File: config.mk
export PLATFORM = asap7
export DESIGN_NAME = pwm_capture
export DESIGN_NICKNAME = d
export VERILOG_FILES = /design/src/rtl/pwm_capture.sv
export SDC_FILE = /design/constraint.sdc
export NUM_CORES = 1
export LEC_CHECK = 0
export BUFFER_PORTS_ARGS = -buffer_cell BUFx2_ASAP7_75t_R
export CAP_MARGIN = 10
export CORE_MARGIN = 1
export CORE_UTILIZATION = 35
export CORNER = TC
export CTS_CLUSTER_SIZE = 25
export DETAILED_ROUTE_END_ITERATION = 8
export PLACE_DENSITY = 0.5
export SYNTH_ARGS = -nofsm -noshare
export SYNTH_HDL_FRONTEND = slang
export SYNTH_SLANG_ARGS = --single-unit
File: constraint.sdc
# times in ps, capacitances in fF
create_clock -name I_clk -period 1398 [get_ports I_clk]
set_clock_uncertainty 5 [all_clocks]
set_input_delay 139.8 -clock I_clk [delete_from_list [all_inputs] [get_ports I_clk]]
set_output_delay 139.8 -clock I_clk [all_outputs]
set_load 2 [all_outputs]
File: src/rtl/pwm_capture.sv
// pwm_capture: measures period and duty (0-100 %) of an async PWM pin.
// Optional glitch filter: define PWM_CAP_FILTER_EN (depth FILT_LEN).
// Ports: I_clk, I_rst_n (async, active-low), I_en, I_pwm (async pin),
//   O_duty[7:0], O_period[CNT_W-1:0], O_valid (strobe), O_timeout.
module pwm_capture #(
  parameter int CNT_W       = 32,
  parameter int TIMEOUT_CYC = 2_000_000,
  parameter int FILT_LEN    = 4
) (
  input  logic             I_clk,
  input  logic             I_rst_n,
  input  logic             I_en,
  input  logic             I_pwm,
  output logic [7:0]       O_duty,
  output logic [CNT_W-1:0] O_period,
  output logic             O_valid,
  output logic             O_timeout
);

  localparam int DW = CNT_W + 7;
  localparam logic [CNT_W-1:0] TO_LAST = CNT_W'(TIMEOUT_CYC - 1);

  typedef enum logic [1:0] {
    IDLE,
    WAIT_RISE,
    MEASURE
  } state_t;

  logic s1, s2;
  logic lvl;
  logic lvl_r;
  logic rise_r;

  always_ff @(posedge I_clk or negedge I_rst_n) begin
    if (!I_rst_n) begin
      s1 <= 1'b0;
      s2 <= 1'b0;
    end else begin
      s1 <= I_pwm;
      s2 <= s1;
    end
  end

`ifdef PWM_CAP_FILTER_EN
  localparam int FW = $clog2(FILT_LEN + 1);
  logic [FW-1:0] f_cnt;
  logic          f_lvl;

  // Level follows s2 only once it has disagreed FILT_LEN samples in a row.
  always_ff @(posedge I_clk or negedge I_rst_n) begin
    if (!I_rst_n) begin
      f_cnt <= '0;
      f_lvl <= 1'b0;
    end else if (s2 == f_lvl) begin
      f_cnt <= '0;
    end else if (f_cnt == FW'(FILT_LEN - 1)) begin
      f_cnt <= '0;
      f_lvl <= s2;
    end else begin
      f_cnt <= f_cnt + FW'(1);
    end
  end

  assign lvl = f_lvl;
`else
  assign lvl = s2;
`endif

  // rise_r and lvl_r describe the same sample, so the FSM sees a
  // consistent level/edge pair.
  always_ff @(posedge I_clk or negedge I_rst_n) begin
    if (!I_rst_n) begin
      lvl_r  <= 1'b0;
      rise_r <= 1'b0;
    end else begin
      lvl_r  <= lvl;
      rise_r <= lvl & ~lvl_r;
    end
  end

  state_t           state;
  logic [CNT_W-1:0] period_cnt;
  logic [CNT_W-1:0] high_cnt;
  logic             div_busy;
  logic [3:0]       div_step;
  logic [DW-1:0]    div_rem;
  logic [DW-1:0]    div_den;
  logic [7:0]       div_q;
  logic [CNT_W-1:0] div_per;

  logic [CNT_W-1:0] per_next;
  logic [CNT_W-1:0] hi_total;
  logic             div_free;
  logic             timed_out;

  // The cycle that carries the rising edge is always high, so it
  // closes the high count of the period that ends there.
  assign per_next  = period_cnt + CNT_W'(1);
  assign hi_total  = high_cnt + CNT_W'(lvl_r);
  assign div_free  = !div_busy || (div_step == 4'd8);
  assign timed_out = (period_cnt == TO_LAST);

  always_ff @(posedge I_clk or negedge I_rst_n) begin
    if (!I_rst_n) begin
      state      <= IDLE;
      period_cnt <= '0;
      high_cnt   <= '0;
      div_busy   <= 1'b0;
      div_step   <= '0;
      div_rem    <= '0;
      div_den    <= '0;
      div_q      <= '0;
      div_per    <= '0;
      O_duty     <= '0;
      O_period   <= '0;
      O_valid    <= 1'b0;
      O_timeout  <= 1'b0;
    end else begin
      O_valid <= 1'b0;
      if (!I_en) begin
        state      <= IDLE;
        period_cnt <= '0;
        high_cnt   <= '0;
        div_busy   <= 1'b0;
      end else begin
        // Restoring divide: quotient < 256, so 8 shifted-divisor
        // steps starting at period<<7 are enough.
        if (div_busy) begin
          if (div_step == 4'd8) begin
            O_duty    <= div_q;
            O_period  <= div_per;
            O_valid   <= 1'b1;
            O_timeout <= 1'b0;
            div_busy  <= 1'b0;
          end else begin
            if (div_rem >= div_den) begin
              div_rem <= div_rem - div_den;
              div_q   <= {div_q[6:0], 1'b1};
            end else begin
              div_q   <= {div_q[6:0], 1'b0};
            end
            div_den  <= div_den >> 1;
            div_step <= div_step + 4'd1;
          end
        end

        unique case (state)
          IDLE: begin
            state <= WAIT_RISE;
          end
          WAIT_RISE, MEASURE: begin
            if (rise_r) begin
              // A result finishing this cycle frees the divider.
              if (state == MEASURE && div_free) begin
                div_busy <= 1'b1;
                div_step <= '0;
                div_q    <= '0;
                div_rem  <= DW'(hi_total) * DW'(100);
                div_den  <= {per_next, 7'b0};
                div_per  <= per_next;
              end
              period_cnt <= '0;
              high_cnt   <= '0;
              state      <= MEASURE;
            end else if (timed_out) begin
              O_duty     <= lvl_r ? 8'd100 : 8'd0;
              O_period   <= '0;
              O_timeout  <= 1'b1;
              O_valid    <= 1'b1;
              div_busy   <= 1'b0;
              period_cnt <= '0;
              high_cnt   <= '0;
              state      <= WAIT_RISE;
            end else begin
              period_cnt <= per_next;
              high_cnt   <= hi_total;
            end
          end
          default: begin
            state <= IDLE;
          end
        endcase
      end
    end
  end

endmodule

==> results of run 1 <==
==> metal layers <==
metal | up-vias | global-route usage (%)
M1 | 7454 | -
M2 | 12080 | 21.73
M3 | 963 | 18.00
M4 | 73 | 1.146
M5 | 0 | 0.9745
M6 | 0 | 0
M7 | - | 0
==> state kept, by name, summed over array words and instances, names as in the netlist, 2 cells and up <==
name,count
O_duty,8
O_period,32
div_den,39
div_per,32
div_q,8
div_rem,39
div_step,4
high_cnt,32
period_cnt,32
state,2
==> synthesized netlist by cell type, drive strengths merged (38+ instances only) <==
cell type / n
AND2: 115
XOR2: 44
DFFASRHQN: 235
OAI21: 75
NOR2: 51
INV: 190
OR3: 87
XNOR2: 166
NAND2: 106
AO21: 144
AOI21: 38
OA21: 84
AO32: 49
AND3: 79
OAI22: 78
AO22: 60
BUF: 119
OR2: 54
==> where the power goes <==
group,internal [mW],switching (mW)
clock network,0.0895,0.0845
registers,0.179,0.0282
logic,0.0809,0.0800
total,0.349,0.193
==> critical path, cell delays in order, from the launching register on <==
cell and delay [ps]:
DFFASRHQNx1 105, OR4x1 106, NOR3x1 96, OR2x2 47
FAx1 107, OA211x2 76, OR3x1 29, OA211x2 39
AO32x1 38, AO221x1 40, AOI21x1 29, OA211x2 41
AO21x1 21, AND2x2 22, XNOR2x2 35, AO221x1 28
==> layout make-up <==
| cell class | count | area (sq um) | share of cell area [%] |
|---|---|---|---|
| Sequential cell | 235 | 89.08 | 29.47 |
| Tap cell | 261 | 7.611 | 2.517 |
| Clock inverter | 9 | 1.895 | 0.6269 |
| Tie cell | 235 | 10.28 | 3.400 |
| Inverter | 190 | 8.311 | 2.749 |
| Timing Repair Buffer | 61 | 4.826 | 1.596 |
| Clock buffer | 21 | 5.642 | 1.866 |
| Multi-Input combinational cell | 1505 | 174.7 | 57.78 |
==> cells by family (layout without fill, tap and decap cells) <==
logic type      count (synthesis)  count (layout)  synth area share [%]
compound gates                656             656                 28.35
xor+xnor                      210             210                 12.00
fa+ha+maj                      44              44                 2.237
buf+inv                       309             281                 6.103
flops                         235             235                 31.71
other cells                     1             235               0.01557
simple gates                  595             595                 19.58
==> placed cells by master, fill, tap and decap left out, types with 12 or more instances in the layout <==
cell type and count:
INVx1 190, OAI21x1 75, OR4x1 30, TIEHIx1 235, OAI22x1 78, DFFASRHQNx1 235, XOR2x2 44, AND4x1 33
AO22x1 59, AND3x1 79, AO221x1 26, OR5x1 14, OA22x2 12, BUFx16f 14, NOR2x1 51, AND2x2 115
AO21x1 144, OA21x2 84, AO32x1 49, NAND2x1 106, BUFx2 44, OR3x1 83, AOI21x1 38, OA211x2 29
BUFx3 16, XNOR2x2 164, AOI22x1 25, OR2x2 53, MAJx2 37
==> path summary, 6_finish.rpt <==
check,depth (start not counted),endpoint,from
worst max register to register,15,div_rem[34],lvl_r
max in group asynchronous,3,high_cnt[4],I_rst_n
worst max-delay path,15,div_rem[34],lvl_r
min in group asynchronous,1,div_q[1],I_rst_n
worst min register to register,1,lvl,s1
worst min-delay path,1,lvl,s1
==> results by group, run 1 <==
Routing
  • Antenna Nets Post-Route: 0
  • DR vias/cell: 8.173
  • M4 routed WL: ~430 microns
  • 1st-iter DRT viols: ~470
  • Top sig layer: M5
  • WL M2: slightly below 3 mm
  • M3 WL: around 3.4 mm
  • Vias post-DR: 20570
  • Wire per inst: 2.724 microns
  • WL final: slightly below 7 mm
  • DRT Pass-1 Iters: 4
  • Residual DRC count: 0

Placement
  • DP HPWL: roughly 5.1 mm
  • Dpl ws: between 500 and 600 ps
  • DP Area: 294.8 sq um
  • Placer congestion estimate: 0.5782
  • Placed insts: 2487
  • Number of port buffers: 45

Clock tree
  • Bufs on Longest Clock Path: 3
  • Clock root buffer master: BUFx8
  • Cts hold-fix bufs: 0
  • Reg clk slew, reported paths: about 15 ps
  • TritonCTS Buffers: 17
  • Post-CTS Resized: 0
  • Worst-skew pair later-pin latency: 92 ps
  • Clk sink count: 235
  • H-tree depth: 1
  • TritonCTS clock tree: done
  • # Post-CTS Setup Buffers: 0

Setup path
  • Worst Path Arrival: between 900 and 1000 ps
  • Crit Path Category: reg -> reg
  • Startpoint types: flip-flop
  • CP Max Fanout: 21
  • CP Capture Type: flip-flop
  • FF-to-FF setup slack: roughly 520 ps
  • CP required: 1473 ps

Synthesis
  • Share of the synthesized area in the top cell type: a little under a third
  • Yosys top cell by area: DFFASRHQNx1
  • Syn Inst Count: 2050
  • Cell area after synthesis: around 280 sq um
  • Synthesis-stage register bit count: about 240
  • Synth area leaders: DFFASRHQNx1 32%, XNOR2x2 9.4%, AO21x1 4.5%
  • Sequential area share after synthesis: around a third
  • Yosys cell types: 44
  • Predominant post-synthesis flop cell: DFFASRHQNx1
  • Post-synth ARST share: 100.0%
  • Ys Warns: 1
  • Synthesized area per cell: around 0.14 sq um

Finish
  • Final std cells w/o fill: about 2500
  • Post-route cell area: approximately 300 sq um
  • Share of layout cells above drive strength 1: 29.34%
  • Diodes inserted: 0
  • Post-layout util: about two fifths
  • Area Growth Syn to Fin: 7.608%
  • Final #Nets: 2256
  • Layout fillers: about 3900

Timing
  • Min Hold Slack: around 41 ps
  • Count of final hold-check violations: 0
  • Slew @ Worst Pin: around 330 ps
  • Setup violators final: 0
  • Total Neg Setup Slack: 0 ps
  • Max-slew violation count: 18
  • Final min period: between 800 and 900 ps
  • Worst setup margin: around 520 ps
  • RSZ-0062 raised after global routing: false
  • Fin crit share: around 63%
  • Max_slew headroom: -2.939%
  • Max frequency: approximately 1100 MHz

Die
  • Number of I/O pins: 46
  • Die X: slightly above 30 microns
  • # rows: 104
  • Die Y: ~30 microns
  • CORE AREA: a little under 800 sq um
  • Die area: a little over 900 sq um
  • Initial Util: roughly 35%

Hold path
  • Hold crit path type: reg -> reg

GRT
  • First-pass GRT wire length: approximately 10 mm
  • Grt total ovfl: 0
  • All-layer global routing usage: under 10%
  • Vias in the first global route: around 18000
  • Pin count of the biggest net entering global routing: 123

Outcome
  • Status: finished with violations
  • Failing checks: slew limit

Power and ir drop
  • Leakage Power: approximately 260 nW
  • IR drop worst, VDD: approximately 1.2 mV
  • Total power draw: ~540 uW
  • Power Density: about 1800 nW/um^2

Run
  • Max-cap violations: 0
Power figures use the tool's default switching activity.
==> inputs of run 2 (changes only) <==
- PLACE_DENSITY: 0.5 -> 0.52
- clock period: 1398 -> 770 ps (I/O delays scaled with it)
==> run 2 against run 1 <==
The flow now finishes without violations. Sequential cell count did not move. First-iteration DRC count fell by 0.21%. Clock power rose by 75%. Setup slack got worse by 480 ps. Wire length rose by 0.12%. Non-clock buffer count rose by 45. Final cell count rose by 1.8%. Core utilization rose by 0.41 points. Power rose by 80%. Global-route usage rose by 0.077 points. Hold slack got worse by 37 ps. Critical endpoint unchanged.
==> results by group, run 2 (synthesis gave the netlist of run 1 again) <==
Setup path
  • Crit path from: high_cnt[5]
  • R2R Path Start: high_cnt[5]
  • Worst r2r path cells: 20 (+5)
  • CP Max Fanout: 8 (-62%)
  • FF-to-FF End: div_rem[34]
  • Critical Path End: div_rem[34]
  • CP required: 845 ps (-628 ps)
  • Crit Path Category: reg -> reg
  • FF-to-FF setup slack: 32 ps (-485 ps)
  • Worst Path Arrival: 813 ps (-144 ps)
  • CP Capture Type: flip-flop
  • Startpoint types: flip-flop

Finish
  • Layout fillers: 3844 (-0.90%)
  • Area Growth Syn to Fin: 8.754%
  • Area occupied by multi-input gates: 174.7 sq um (about the same)
  • Final #Nets: 2301 (+2.0%)
  • Largest regs: div_den (39), div_rem (39)
  • Diodes inserted: 0 (unchanged)
  • Commonest cells after routing, fill and taps aside: 235 x DFFASRHQNx1, 235 x TIEHIx1, 190 x INVx1, 164 x XNOR2x2, 144 x AO21x1
  • Post-layout util: 38.46% (+0.41 points)
  • Reg area: 89.08 sq um (unchanged)
  • Share of layout cells above drive strength 1: 30.77% (+1.4 points)

Clock tree
  • Reg clk slew, reported paths: 22 ps (+7 ps)
  • TritonCTS Buffers: 17 (unchanged)
  • Worst-skew pair later-pin latency: 94 ps (about the same)
  • Bufs on Longest Clock Path: 3 (unchanged)
  • TritonCTS clock tree: done
  • Clk sink count: 235 (unchanged)
  • Clock root buffer master: BUFx8
  • H-tree depth: 1 (unchanged)

Routing
  • DR vias/cell: 8.023 (-1.8%)
  • M4 routed WL: 473 microns (+11%)
  • WL final: 6.865 mm (+0.12%)
  • Wire per inst: 2.680 microns (-1.6%)
  • Antenna Nets Post-Route: 0 (unchanged)
  • Vias post-DR: 20560 (-0.078%)
  • WL M2: 2.913 mm (+0.55%)
  • M3 WL: 3.380 mm (-1.6%)
  • 1st-iter DRT viols: 465 (-0.21%)
  • Residual DRC count: 0 (unchanged)
  • DRT Pass-1 Iters: 4 (unchanged)

Timing
  • Fin crit share: 95.83% (+33 points)
  • Max frequency: 1355 MHz (+19%)
  • Setup violators final: 0 (unchanged)
  • RSZ-0062 raised after global routing: false
  • Max-slew violation count: 0 (-18)
  • Max_slew headroom: 20.38% (+23 points)
  • Min Hold Slack: 4.267 ps (-37.16 ps)
  • Count of final hold-check violations: 0 (unchanged)
  • Slew @ Worst Pin: 254.8 ps (-74.63 ps)
  • Final min period: 737.9 ps (-143.4 ps)

Die
  • # rows: 104 (unchanged)
  • Die X: 30.33 microns (unchanged)
  • Number of I/O pins: 46 (unchanged)
  • Die Y: 30.33 microns (unchanged)
  • Initial Util: 35.36% (unchanged)
  • Die area: 920.0 sq um (unchanged)
  • CORE AREA: 794.6 sq um (unchanged)

Power and ir drop
  • Power Density: 3199 nW/um^2 (+78%)
  • Leakage Power: 267.6 nW (+3.1%)
  • IR drop worst, VDD: 1.878 mV (+61%)

Hold path
  • Hold crit path type: in -> async

GRT
  • First-pass GRT wire length: 10.41 mm (+0.63%)
  • Grt total ovfl: 0 (unchanged)
  • Vias in the first global route: 18020 (+0.17%)
  • Pin count of the biggest net entering global routing: 80 (-35%)
  • All-layer global routing usage: 8.724% (+0.077 points)

Placement
  • Number of port buffers: 45 (unchanged)
  • DP HPWL: 5.096 mm (+0.55%)
  • Placer congestion estimate: 0.5906 (+2.1%)

Run
  • Max-cap violations: 0 (unchanged)

Outcome
  • Status: finished, final reports clean
run 2: cell types whose count changed in the layout (fill, tap and decap cells not counted), sizes merged:
cell / delta
BUF: +43
CKINVDC: -2
INV: +4
run 2: layout make-up:
cell class	count	share of cell area (%)
multi-input cells	1505	57.17
repair buffers	106	2.873
clock buffers	19	1.732
inverters	190	2.720
clock inverters	11	0.4915
well taps	261	2.491
flip-flops and latches	235	29.15
tie cells	235	3.364
run 2: report_power, final:
part	internal, mW	switching [mW]
clock network	0.153	0.150
logic	0.149	0.149
registers	0.325	0.0511
total	0.627	0.350
run 2: metal layers:
metal / up-vias / GRT usage (%) / share of wire (%)
M1: 7544 / - / -
M2: 12050 / 21.89 / 42
M3: 913 / 17.91 / 49
M4: 53 / 1.548 / 6.9
M5: 0 / 0.9398 / 1.4
M6: 0 / 0 / 0
M7: - / 0 / 0
run 2: per-stage QoR:
| stage | TNS, ps | setup slack (ps) | cell area [sq um] | total power, mW | instances |
|---|---|---|---|---|---|
| 4_1_cts | 0 | 2.173 | 305.1 | 0.9824 | 2557 |
| 3_3_place_gp | -45.21 | -13.03 | 298.0 | 0.6759 | 2523 |
| 5_1_grt | 0 | 7.538 | 305.6 | 1.012 | 2562 |
| 2_1_floorplan | 0 | 7.518 | 291.2 | 0.6281 | 2284 |
| 6_report | 0 | 32.13 | 305.6 | 0.9775 | 2562 |
| 3_5_place_dp | -105.6 | -22.09 | 298.0 | 0.6768 | 2523 |
run 2: worst min path at each step:
stage	depth (start not counted)	slack, ps	endpoint
4_1_cts	2	4	div_step[3]
2_1_floorplan	1	42	lvl
3_5_place_dp	1	48	lvl
6_report	2	4	O_duty[0]
5_1_grt	2	7	div_q[2]
3_3_place_gp	1	48	lvl
run 2: worst max-delay path, stage by stage (launching register included):
cell and delay (ps):
DFFASRHQNx1 81, BUFx6f 33, INVx1 31, AND5x1 47, OR5x1 38, NOR2x1 26
FAx1 27, INVx1 24, OA21x2 30, OR3x1 29, OA211x2 35, OR3x1 29
OA211x2 40, AO32x1 37, AO221x1 40, AOI21x1 29, OA211x2 40, AO21x1 20
AND2x2 21, XNOR2x2 35, AO221x1 27
run 2: repair_timing:
item	4_1_cts	5_1_grt
resized for setup	0	1
endpoints found under the setup margin	8	11
cloned	0	0
setup buffers	1	5
hold buffers	3	0
endpoints found under the hold margin	46	0
pin swaps	1	2
==> inputs of run 3 (changes only) <==
- ABC_CLOCK_PERIOD_IN_PS: not set -> 770
- CTS_BUF_LIST: not set -> BUFx8_ASAP7_75t_R
==> run 3 against run 2 <==
Count of clock-buffer cells in the layout up 24. Die area unchanged. Sequential power about the same. Combinational power hardly changed. Final cell count is 1.1% higher. Critical path depth did not move. Global-route usage up 0.063 points. Hold slack better by 11 ps. Wire length up 0.28%. Clock power rose by 11%. Critical path type unchanged. Largest cell class unchanged. Largest power group unchanged.
==> results by group, run 3 (synthesis gave the netlist of run 1 again) <==
GRT
  • Vias in the first global route: 18220 (+1.1%)
  • M3 usage: 17.84% (-0.067 points)
  • First-pass GRT wire length: 10.45 mm (+0.37%)
  • Grt total ovfl: 0 (unchanged)
  • GR Util M2: 21.86% (-0.036 points)
  • Busiest grt layer: M2
  • Pin count of the biggest net entering global routing: 80 (unchanged)
  • All-layer global routing usage: 8.787% (+0.063 points)
  • Grt M4 use: 1.743% (+0.20 points)

Clock tree
  • H-tree depth: 2 (+1)
  • Bufs on Longest Clock Path: 3 (unchanged)
  • Reg clk slew, reported paths: 15 ps (-7 ps)
  • Clk sink count: 235 (unchanged)
  • Clock root buffer master: BUFx8
  • TritonCTS clock tree: done
  • Worst-skew pair later-pin latency: 85 ps (-9 ps)
  • TritonCTS Buffers: 34 (+17)

Timing
  • Min Hold Slack: 14.98 ps (+10.71 ps)
  • RSZ-0062 raised after global routing: false
  • Max-slew violation count: 0 (unchanged)
  • Setup violators final: 0 (unchanged)
  • Worst setup margin: 32.02 ps (-0.1121 ps)
  • Final min period: 738.0 ps (+0.1121 ps)
  • Fin crit share: 95.84% (about the same)
  • Total Neg Setup Slack: 0 ps (unchanged)
  • Max_slew headroom: 14.97% (-5.4 points)
  • Max frequency: 1355 MHz (about the same)
  • Count of final hold-check violations: 0 (unchanged)
  • Slew @ Worst Pin: 272.1 ps (+17.31 ps)

Finish
  • Largest regs: div_den (39), div_rem (39)
  • Post-layout util: 38.67% (+0.21 points)
  • Final #Nets: 2318 (+0.74%)
  • Post-route cell area: 307.2 sq um (+0.55%)
  • Share of layout cells above drive strength 1: 31.29% (+0.52 points)
  • Area Growth Syn to Fin: 9.356%
  • Commonest cells after routing, fill and taps aside: 235 x DFFASRHQNx1, 235 x TIEHIx1, 198 x INVx1, 164 x XNOR2x2, 144 x AO21x1
  • Final std cells w/o fill: 2591 (+1.1%)
  • Diodes inserted: 0 (unchanged)

Run
  • Max-cap violations: 0 (unchanged)

Die
  • Die Y: 30.33 microns (unchanged)
  • CORE AREA: 794.6 sq um (unchanged)
  • # rows: 104 (unchanged)
  • Die area: 920.0 sq um (unchanged)
  • Initial Util: 35.36% (unchanged)
  • Die X: 30.33 microns (unchanged)
  • Number of I/O pins: 46 (unchanged)

Hold path
  • Hold crit path type: in -> async

Routing
  • WL final: 6.884 mm (+0.28%)
  • Wire per inst: 2.657 microns (-0.85%)
  • DRT Pass-1 Iters: 4 (unchanged)
  • Antenna Nets Post-Route: 0 (unchanged)
  • DR vias/cell: 7.939 (-1.0%)
  • 1st-iter DRT viols: 542 (+17%)
  • Vias post-DR: 20570 (+0.073%)
  • Residual DRC count: 0 (unchanged)

Setup path
  • CP required: 840 ps (-6 ps)
  • CP Capture Type: flip-flop
  • Worst Path Arrival: 808 ps (-5 ps)
  • Crit Path Category: reg -> reg
  • Startpoint types: flip-flop
  • CP Max Fanout: 8 (unchanged)
  • R2R Path Start: high_cnt[5]
  • Crit path from: high_cnt[5]

Placement
  • Number of port buffers: 45 (unchanged)
  • Placer congestion estimate: 0.5906 (unchanged)
  • DP HPWL: 5.096 mm (unchanged)
  • Dpl ws: -22.09 ps (unchanged)
  • DP Area: 298.0 sq um (unchanged)
  • Placed insts: 2523 (unchanged)

Power and ir drop
  • Seq pwr share: 37.2% (-1.3 points)
  • Clock power share: 33.3% (+2.2 points)
  • Switching share of power: 33.97% (-1.9 points)
  • NetSw: 343.8 uW (-1.9%)
  • Gate power share: 29.4% (-1.0 points)
  • Power Density: 3294 nW/um^2 (+3.0%)
  • Total power draw: 1.012 mW (+3.5%)
  • IR drop worst, VDD: 1.358 mV (-28%)
  • Leakage Power: 269.1 nW (+0.55%)
  • P_int: 668.0 uW (+6.6%)

Outcome
  • Status: finished, final reports clean
-- run 3: cell count changes in the layout (fill, tap and decap cells not counted), sizes merged --
cell	previous run	this run
BUF	125	149
CKINVDC	2	0
INV	199	206
-- run 3: final cells by class --
cell class	instances	area, sq um
flip-flops and latches	235	89.08
clock buffers	43	7.523
repair buffers	106	8.777
inverters	190	8.311
clock inverters	16	0.9623
well taps	261	7.611
fillers	3872	487.3
tie cells	235	10.28
multi-input cells	1505	174.7
-- run 3: repair_timing --
item                                    CTS  global route
pin swaps                                 1             2
setup buffers                             1             5
gates resized for setup                   0             1
endpoints found under the hold margin    11             0
endpoints found under the setup margin    8            11
hold buffers                              3             0
-- run 3: final timing paths --
| kind | slack, ps | endpoint | cells past startpoint |
|---|---|---|---|
| worst max-delay path | 32 | div_rem[34] | 20 |
| worst min-delay path | 15 | div_step[3] | 2 |
| worst max register to register | 32 | div_rem[34] | 20 |
| worst min register to register | 46 | O_period[30] | 1 |
| max in group asynchronous | 576 | period_cnt[15] | 3 |
| min in group I_clk | 23 | s1 | 3 |
-- run 3: critical path, cell delays in order (launching register included) --
cell and delay, ps:
DFFASRHQNx1 81, BUFx6f 33, INVx1 31, AND5x1 47, OR5x1 39, NOR2x1 27, FAx1 27, INVx1 24
OA21x2 30, OR3x1 29, OA211x2 35, OR3x1 29, OA211x2 40, AO32x1 37, AO221x1 40, AOI21x1 29
OA211x2 40, AO21x1 20, AND2x2 21, XNOR2x2 35, AO221x1 27
-- run 3: routing by layer --
layer	wire, microns	part of all wire, %
M7	0	0
M2	2914	42
M3	3374	49
M5	110	1.6
M6	2	0.029
M4	482	7.0
-- run 3: power groups by stage --
stage	clock network, mW	logic [mW]	registers, mW
floorplan	0	0.257	0.371
global placement	0	0.293	0.383
detailed placement	0	0.293	0.383
CTS	0.345	0.296	0.377
global route	0.359	0.311	0.380
finish	0.337	0.298	0.377
